### src/rtl/jk_mod_counter_if.sv
// Control and status bundle for the JK modulo counter.
// The counter is the slave; the driver of en/up/load/din is the master.
interface jk_mod_counter_if #(
  parameter int WIDTH = 4
);
  logic             en;
  logic             up;
  logic             load;
  logic [WIDTH-1:0] din;
  logic [WIDTH-1:0] q;
  logic             tc;
  logic             wrap;
  logic [7:0]       wrap_cnt;

  modport master (
    output en, up, load, din,
    input  q, tc, wrap, wrap_cnt
  );

  modport slave (
    input  en, up, load, din,
    output q, tc, wrap, wrap_cnt
  );
endinterface

### src/rtl/jk_mod_counter.sv
// Up/down modulo counter built from per-bit JK flip-flop equations,
// with parallel load, wrap pulse and saturating wrap counter.
module jk_mod_counter #(
  parameter int WIDTH   = 4,
  parameter int MODULUS = 10
) (
  input logic              clk,
  input logic              reset,
  jk_mod_counter_if.slave  bus
);

  localparam logic [WIDTH-1:0] MAX = WIDTH'(MODULUS - 1);
  localparam logic [WIDTH:0]   MODW = (WIDTH+1)'(MODULUS);

  logic [WIDTH-1:0] q_q, q_d;
  logic [WIDTH-1:0] j, k;
  logic [WIDTH-1:0] tgt, din_c;
  logic             wrap_q, wrap_d;
  logic [7:0]       cnt_q, cnt_d;
  logic             at_max, at_zero;
  logic             wrap_step;

  always_comb begin
    at_max  = (q_q == MAX);
    at_zero = (q_q == '0);
    din_c   = ({1'b0, bus.din} < MODW) ? bus.din : MAX;
    if (bus.up) tgt = at_max ? '0 : q_q + 1'b1;
    else        tgt = at_zero ? MAX : q_q - 1'b1;
    wrap_step = bus.en & ~bus.load & (bus.up ? at_max : at_zero);
    j = '0;
    k = '0;
    // count steps toggle exactly the bits that differ from the target
    if (bus.load) begin
      j = din_c;
      k = ~din_c;
    end else if (bus.en) begin
      j = q_q ^ tgt;
      k = q_q ^ tgt;
    end
    q_d    = (j & ~q_q) | (~k & q_q);
    wrap_d = wrap_step;
    cnt_d  = cnt_q;
    if (wrap_step && cnt_q != 8'hFF) cnt_d = cnt_q + 8'd1;
  end

  always_ff @(posedge clk) begin
    if (!reset) begin
      q_q    <= '0;
      wrap_q <= 1'b0;
      cnt_q  <= 8'd0;
    end else begin
      q_q    <= q_d;
      wrap_q <= wrap_d;
      cnt_q  <= cnt_d;
    end
  end

  assign bus.q        = q_q;
  assign bus.tc       = wrap_step;
  assign bus.wrap     = wrap_q;
  assign bus.wrap_cnt = cnt_q;

endmodule

### src/flat_wrapper.sv
// flat-port wrapper written by rule: the top's interface ports become plain ports
module jk_mod_counter_flat 
#(
  parameter int WIDTH   = 4,
  parameter int MODULUS = 10
)
  (clk, reset, bus_en, bus_up, bus_load, bus_din, bus_q, bus_tc, bus_wrap, bus_wrap_cnt);
  jk_mod_counter_if #(.WIDTH(WIDTH)) bus_i ();
  input logic clk;
  input logic reset;
  input wire logic [$bits(bus_i.en)-1:0] bus_en;
  input wire logic [$bits(bus_i.up)-1:0] bus_up;
  input wire logic [$bits(bus_i.load)-1:0] bus_load;
  input wire logic [$bits(bus_i.din)-1:0] bus_din;
  output wire logic [$bits(bus_i.q)-1:0] bus_q;
  output wire logic [$bits(bus_i.tc)-1:0] bus_tc;
  output wire logic [$bits(bus_i.wrap)-1:0] bus_wrap;
  output wire logic [$bits(bus_i.wrap_cnt)-1:0] bus_wrap_cnt;
  assign bus_i.en = bus_en;
  assign bus_i.up = bus_up;
  assign bus_i.load = bus_load;
  assign bus_i.din = bus_din;
  assign bus_q = bus_i.q;
  assign bus_tc = bus_i.tc;
  assign bus_wrap = bus_i.wrap;
  assign bus_wrap_cnt = bus_i.wrap_cnt;
  jk_mod_counter #(.WIDTH(WIDTH), .MODULUS(MODULUS)) u_core (.clk(clk), .reset(reset), .bus(bus_i));
endmodule
### config.mk
export PLATFORM = asap7
export DESIGN_NAME = jk_mod_counter_flat
export DESIGN_NICKNAME = d
export VERILOG_FILES = /design/src/rtl/jk_mod_counter_if.sv /design/src/rtl/jk_mod_counter.sv /design/src/flat_wrapper.sv
export SDC_FILE = /design/constraint.sdc
export NUM_CORES = 1
export LEC_CHECK = 0
export BUFFER_PORTS_ARGS = -buffer_cell BUFx2_ASAP7_75t_R
export CAP_MARGIN = 10
export CORE_ASPECT_RATIO = 0.75
export CORE_MARGIN = 2.5
export CORE_UTILIZATION = 52
export CORNER = TC
export DETAILED_ROUTE_END_ITERATION = 10
export PLACE_DENSITY = 0.79
export SLEW_MARGIN = 20
export SYNTH_ARGS = -nofsm -noshare
export SYNTH_HDL_FRONTEND = slang
export SYNTH_SLANG_ARGS = --single-unit
### constraint.sdc
# times in ps, capacitances in fF
create_clock -name clk -period 330 [get_ports clk]
set_input_delay 0 -clock clk [delete_from_list [all_inputs] [get_ports clk]]
set_output_delay 0 -clock clk [all_outputs]
set_load 2 [all_outputs]
[Word-level counts from Yosys, hierarchy flattened]
Index checks and enable logic that the tools add are counted.
Word-level totals
  flip-flop bits (word level): 13
  bits of input ports: 9
  word-level logic and storage cells: 29
Cells by class
  equal/unequal tests: 2
  mux-type cells: 8
  bitwise operators: 10
  order comparisons: 1
  reductions and logical operators: 2
  add/subtract/negate cells: 3
Operator list (number)
  2-to-1 mux 4 bit: 7
  NOT 4 bit: 3
  adder 8 x 1 -> 8 bit, second input constant: 1
  bitwise AND 4 bit: 2
  != test 8 bit, second input constant: 1
  adder 4 x 1 -> 4 bit, second input constant: 1
  == test 4 bit, second input constant: 1
  zero test 4 bit: 1
  less-than comparator 4 bit, second input constant: 1
  OR 4 bit: 1
  subtractor 4 x 1 -> 4 bit, second input constant: 1
  bitwise XOR 4 bit: 1
  bitwise AND 1 bit: 2
  logical AND 1 bit: 1
  2-to-1 mux 1 bit: 1
  NOT 1 bit: 1

[Logic depth before layout (Yosys ltp)]
  word-level depth: 9
  mapped depth: 7
  mapped depth without buffers: 6

[Worst setup path after synthesis]
No wires, ideal clock.
  path type: register to register
  start point: register u_core.cnt_q[1] (netlist: u_core.bus.wrap_cnt[1])
  end point: register u_core.cnt_q[1] (netlist: u_core.bus.wrap_cnt[1])
  path slack: 91.7 ps
  required time: 315.2 ps
  setup time: 14.8 ps
  data arrival time: 223.5 ps
  clock period less this slack: 238.3 ps
  stages on the path, launching flop included: 6
  buffers on the path: 0
  path through: DFFHQNx1 OR4x2 OA21x2 OA211x2 XNOR2x1 AND2x4
Between the ends
  word-level cells in the longest chain between the ends: 2
  elaborated cells between the ends (all ways): 3
  classes of those cells: add/sub (1); eq/ne (1); reduce/logical (1)
RTL lines
  from (decl): RTL line jk_mod_counter.sv:19  | logic [7:0] cnt_q, cnt_d;
  from (signal assigned): RTL line jk_mod_counter.sv:54  | cnt_q <= cnt_d;
  parallel branches: the longest is 2 deep, another holds adder 8 x 1 -> 8 bit
Parallel ways; which one is timed is not known.
A chain may end at the register's enable or synchronous reset.

[Final worst setup path]
  start point: register u_core.q_q[0] (netlist: u_core.bus.q[0])
  end point: output port bus_tc
Between the ends
  word-level cells in the longest chain between the ends: 3
  elaborated cells between the ends (all ways): 4
  classes of those cells: eq/ne (1); mux (1); bitwise (1); reduce/logical (1)
RTL lines
  from (decl): RTL line jk_mod_counter.sv:15  | logic [WIDTH-1:0] q_q, q_d;
  from (signal assigned): RTL line jk_mod_counter.sv:52  | q_q <= q_d;
  == test 4 bit or zero test 4 bit (tied branches): RTL line jk_mod_counter.sv:24, jk_mod_counter.sv:25
  2-to-1 mux 1 bit *: RTL line jk_mod_counter.sv:29  | wrap_step = bus.en & ~bus.load & (bus.up ? at_max : at_zero);
  bitwise AND 1 bit *: RTL line jk_mod_counter.sv:29
  to (decl): RTL line flat_wrapper.sv:16  | output wire logic [$bits(bus_i.tc)-1:0] bus_tc;
Every way passes the cells marked *; elsewhere a longest branch is shown, timed or not.

==> reports/qor.csv <==
stage;metric;value;unit
routing;wl_per_cell;1.77;µm
synthesis;yosys_warnings;1;
placement;hpwl;217;µm
power_and_ir_drop;power;0.0000988;W
setup_path;cp_max_fo;11;
global_routing;grt.busiest_layer;M2;
global_routing;track_usage;3.39;%
cts;path_clk_slew;25;ps
routing;vias_per_cell;6.45;
cts;cts_buffer_depth;2;
power_and_ir_drop;p_per_area;6880;mW/mm²
setup_path;crit_family;flip-flops;
setup_path;slowest_stage;DFFHQNx1;
setup_path;cp.arrival;265;ps
floorplanning;core-area;20.6;µm²
synthesis;synth_top_area_share;32.1;%
sta;max_freq;3780;MHz
sta;rsz0062_at_grt;false;
sta;finalSetupTns;0;ps
sta;drv_slew;0;
setup_path;cp-start-kind;flop;
placement;portBuffers;22;
final_layout;multi_input_area;6.78;µm²
setup_path;worstRegToRegCells;6;
synthesis;syn_area;11.8;µm²
global_routing;overflow;0;
flow_run;cap_viol_max_count;0;
setup_path;worst-path-buf-inv;3;
cts;cts_root_buf;BUFx2;
setup_path;reg2reg_to;u_core.bus.wrap_cnt[5];
synthesis;seq_area_frac_synth;32.1;%
sta;whs;4.65;ps
global_routing;grt.m2_usage;7.10;%
synthesis;synth_area_leader_cell;DFFHQNx1;
synthesis;ys_types;30;
setup_path;rrSetupSlack;79;ps
synthesis;avgSynthCellArea;0.119;µm²
final_layout;n_antenna_cell;0;
cts;cts_buffers;3;
routing;drtPass1Iterations;2;
final_layout;fill_cells;125;
floorplanning;die_area;95.9;µm²
final_layout;syn_to_final_growth;21.6;%
sta;relSlewSlack;70.7;%
floorplanning;pin_count;23;
routing;drc_errors;0;
setup_path;crit_path_max_incr_delay;84;ps
setup_path;criticalPathCategory;reg2out;
synthesis;ys.flop_type;DFFHQNx1;
global_routing;grt_pass1_wl;420;µm
placement;gp_congestion;0.489;
setup_path;r2r-start;u_core.bus.q[0];
sta;fin_worst_skew;2.39;ps
sta;finalHoldViolations;0;
sta;post-route-min-period;265;ps
synthesis;ys_async_sr_fraction;0;%
power_and_ir_drop;ir_worst_vdd;3320;µV
synthesis;syn-num-nets;108;
setup_path;worst-path-stages;5;
final_layout;finish.utilization;69.7;%
setup_path;startpoint;u_core.bus.q[0];
cts;cts_tree;built;
floorplanning;start_util;57.3;%
synthesis;ys_ff_latch;13;
outcome;status;complete, no violations;
synthesis;synthCells;99;
floorplanning;rows;14;
global_routing;grt_pass1_vias;900;
worst_hold_path;min_path_type;in2reg;
floorplanning;fp.dieW;10.5;µm
global_routing;use_m4;2.46;%
routing;ant_nets;0;
setup_path;crit_required;330;ps
final_layout;layout-drive-gt1-share;43.5;%
placement;place_area;13.9;µm²
sta;tightest_slew;93.7;ps
sta;final-setup-viol-count;0;
power_and_ir_drop;p_leak;12.8;nW
setup_path;worstPathCellList;INVx3 > AND3x1 > OAI21x1 > INVx2 > BUFx2;
routing;routed-via-count;981;
routing;drtIter0Drc;38;
setup_path;crit_path_end;bus_tc;
final_layout;finish.instance_area;14.4;µm²
cts;clock_latency;42;ps
final_layout;nNetsFinal;134;
routing;routed_wl;269;µm
global_routing;grt_max_degree;13;
synthesis;synthTopCellsByArea;DFFHQNx1 (32%), OAI21x1 (6.9%), OA211x2 (5.9%), AO21x1 (5.2%), INVx1 (5.2%);
global_routing;globalRoutem3Util;5.88;%
floorplanning;die_y;9.13;µm
sta;period_share;80.2;%
cts;htreeDepth;1;
setup_path;endpoint_kind;output pin;
final_layout;final-seq-area;3.79;µm²
cts;clock-sinks;13;
worst_hold_path;worst_hold_path.num_cells;3;
how the worst min path moves through the flow:
stage                     startpoint                      to  slack [ps]
after floorplan                reset  u_core.bus.wrap_cnt[7]           7
after global placement         reset  u_core.bus.wrap_cnt[5]          38
after detailed placement       reset  u_core.bus.wrap_cnt[5]          38
after CTS                      reset  u_core.bus.wrap_cnt[5]           5
after global routing           reset  u_core.bus.wrap_cnt[5]           5
final                          reset  u_core.bus.wrap_cnt[5]           5
synthesized netlist by cell type (2+ instances only):
| master | n |
|---|---|
| OR3x1 | 7 |
| BUFx2 | 2 |
| AO21x1 | 7 |
| AOI21x1 | 2 |
| INVx1 | 14 |
| OA211x2 | 6 |
| AND3x1 | 6 |
| OA21x2 | 4 |
| AND4x1 | 2 |
| DFFHQNx1 | 13 |
| INVx2 | 3 |
| OR4x1 | 3 |
| NOR2x1 | 3 |
| XNOR2x2 | 2 |
| AND2x2 | 2 |
| OAI21x1 | 7 |
| AND3x2 | 3 |
metrics by stage:
step,cells,worst slack (ps)
after floorplan,99,91.7
after global placement,145,79.4
after detailed placement,145,79.3
after CTS,152,66.0
after global routing,152,55.0
final,152,65.3
state kept, by name (all words and copies together) (netlist names):
name / count
u_core.bus.q: 4
u_core.bus.wrap_cnt: 8
u_core.bus.wrap: 1
per-layer routing:
metal	share of wire [%]	wire (µm)	vias to the layer above
M1	-	-	393
M2	38	102	507
M3	45	120	63
M4	12	32	18
M5	5.2	14	0
M6	0	0	0
M7	0	0	-
layout by cell type (no fill, tap or decap), drive strengths merged:
| cell type | netlist | layout |
|---|---|---|
| BUF | 4 | 29 |
| INV | 18 | 18 |
| DFFHQN | 13 | 13 |
| AND3 | 9 | 9 |
| OAI21 | 7 | 7 |
| AO21 | 7 | 7 |
| OR3 | 7 | 7 |
| OA211 | 6 | 6 |
| OA21 | 4 | 4 |
| OR4 | 4 | 4 |
| NOR2 | 3 | 3 |
| AND2 | 3 | 3 |
| AND4 | 3 | 3 |
| XNOR2 | 3 | 3 |
| AOI21 | 2 | 2 |
| NAND2 | 1 | 1 |
| AND5 | 1 | 1 |
| AOI211 | 1 | 1 |
| AO32 | 1 | 1 |
| OR2 | 1 | 1 |
| NOR3 | 1 | 1 |
worst register-to-register path: cells and delay by family (launching register included):
kind	cells	stage delay [ps]
and+or+nand+nor	2	57
AOI/OAI and AO/OA	2	57
DFF	1	81
buffers and inverters	2	45
final cells by class:
class,instances,share of cell area [%]
inverters,18,5.99
repair buffers,25,12.7
flip-flops and latches,13,26.4
clock buffers,4,2.03
well taps,28,5.69
multi-input cells,64,47.2
repair_timing:
action	CTS	global route
hold endpoints to repair	10	0
setup buffers	0	0
gates resized for setup	0	0
hold buffers	3	0
report_power, final:
| group | total [W] | switching (W) | internal [W] |
|---|---|---|---|
| registers | 0.0000508 | 0.00000274 | 0.0000480 |
| logic | 0.0000198 | 0.00000981 | 0.00000995 |
| clock network | 0.0000283 | 0.0000160 | 0.0000123 |
| total | 0.0000988 | 0.0000285 | 0.0000703 |
kinds of logic after synthesis:
family                 synth area share, %
AND/OR/NAND/NOR                       27.3
AO/OA/AOI/OAI                         25.9
buffers and inverters                 10.5
flip-flops                            32.1
XOR/XNOR                              4.20
Power figures use the tool's default switching activity.
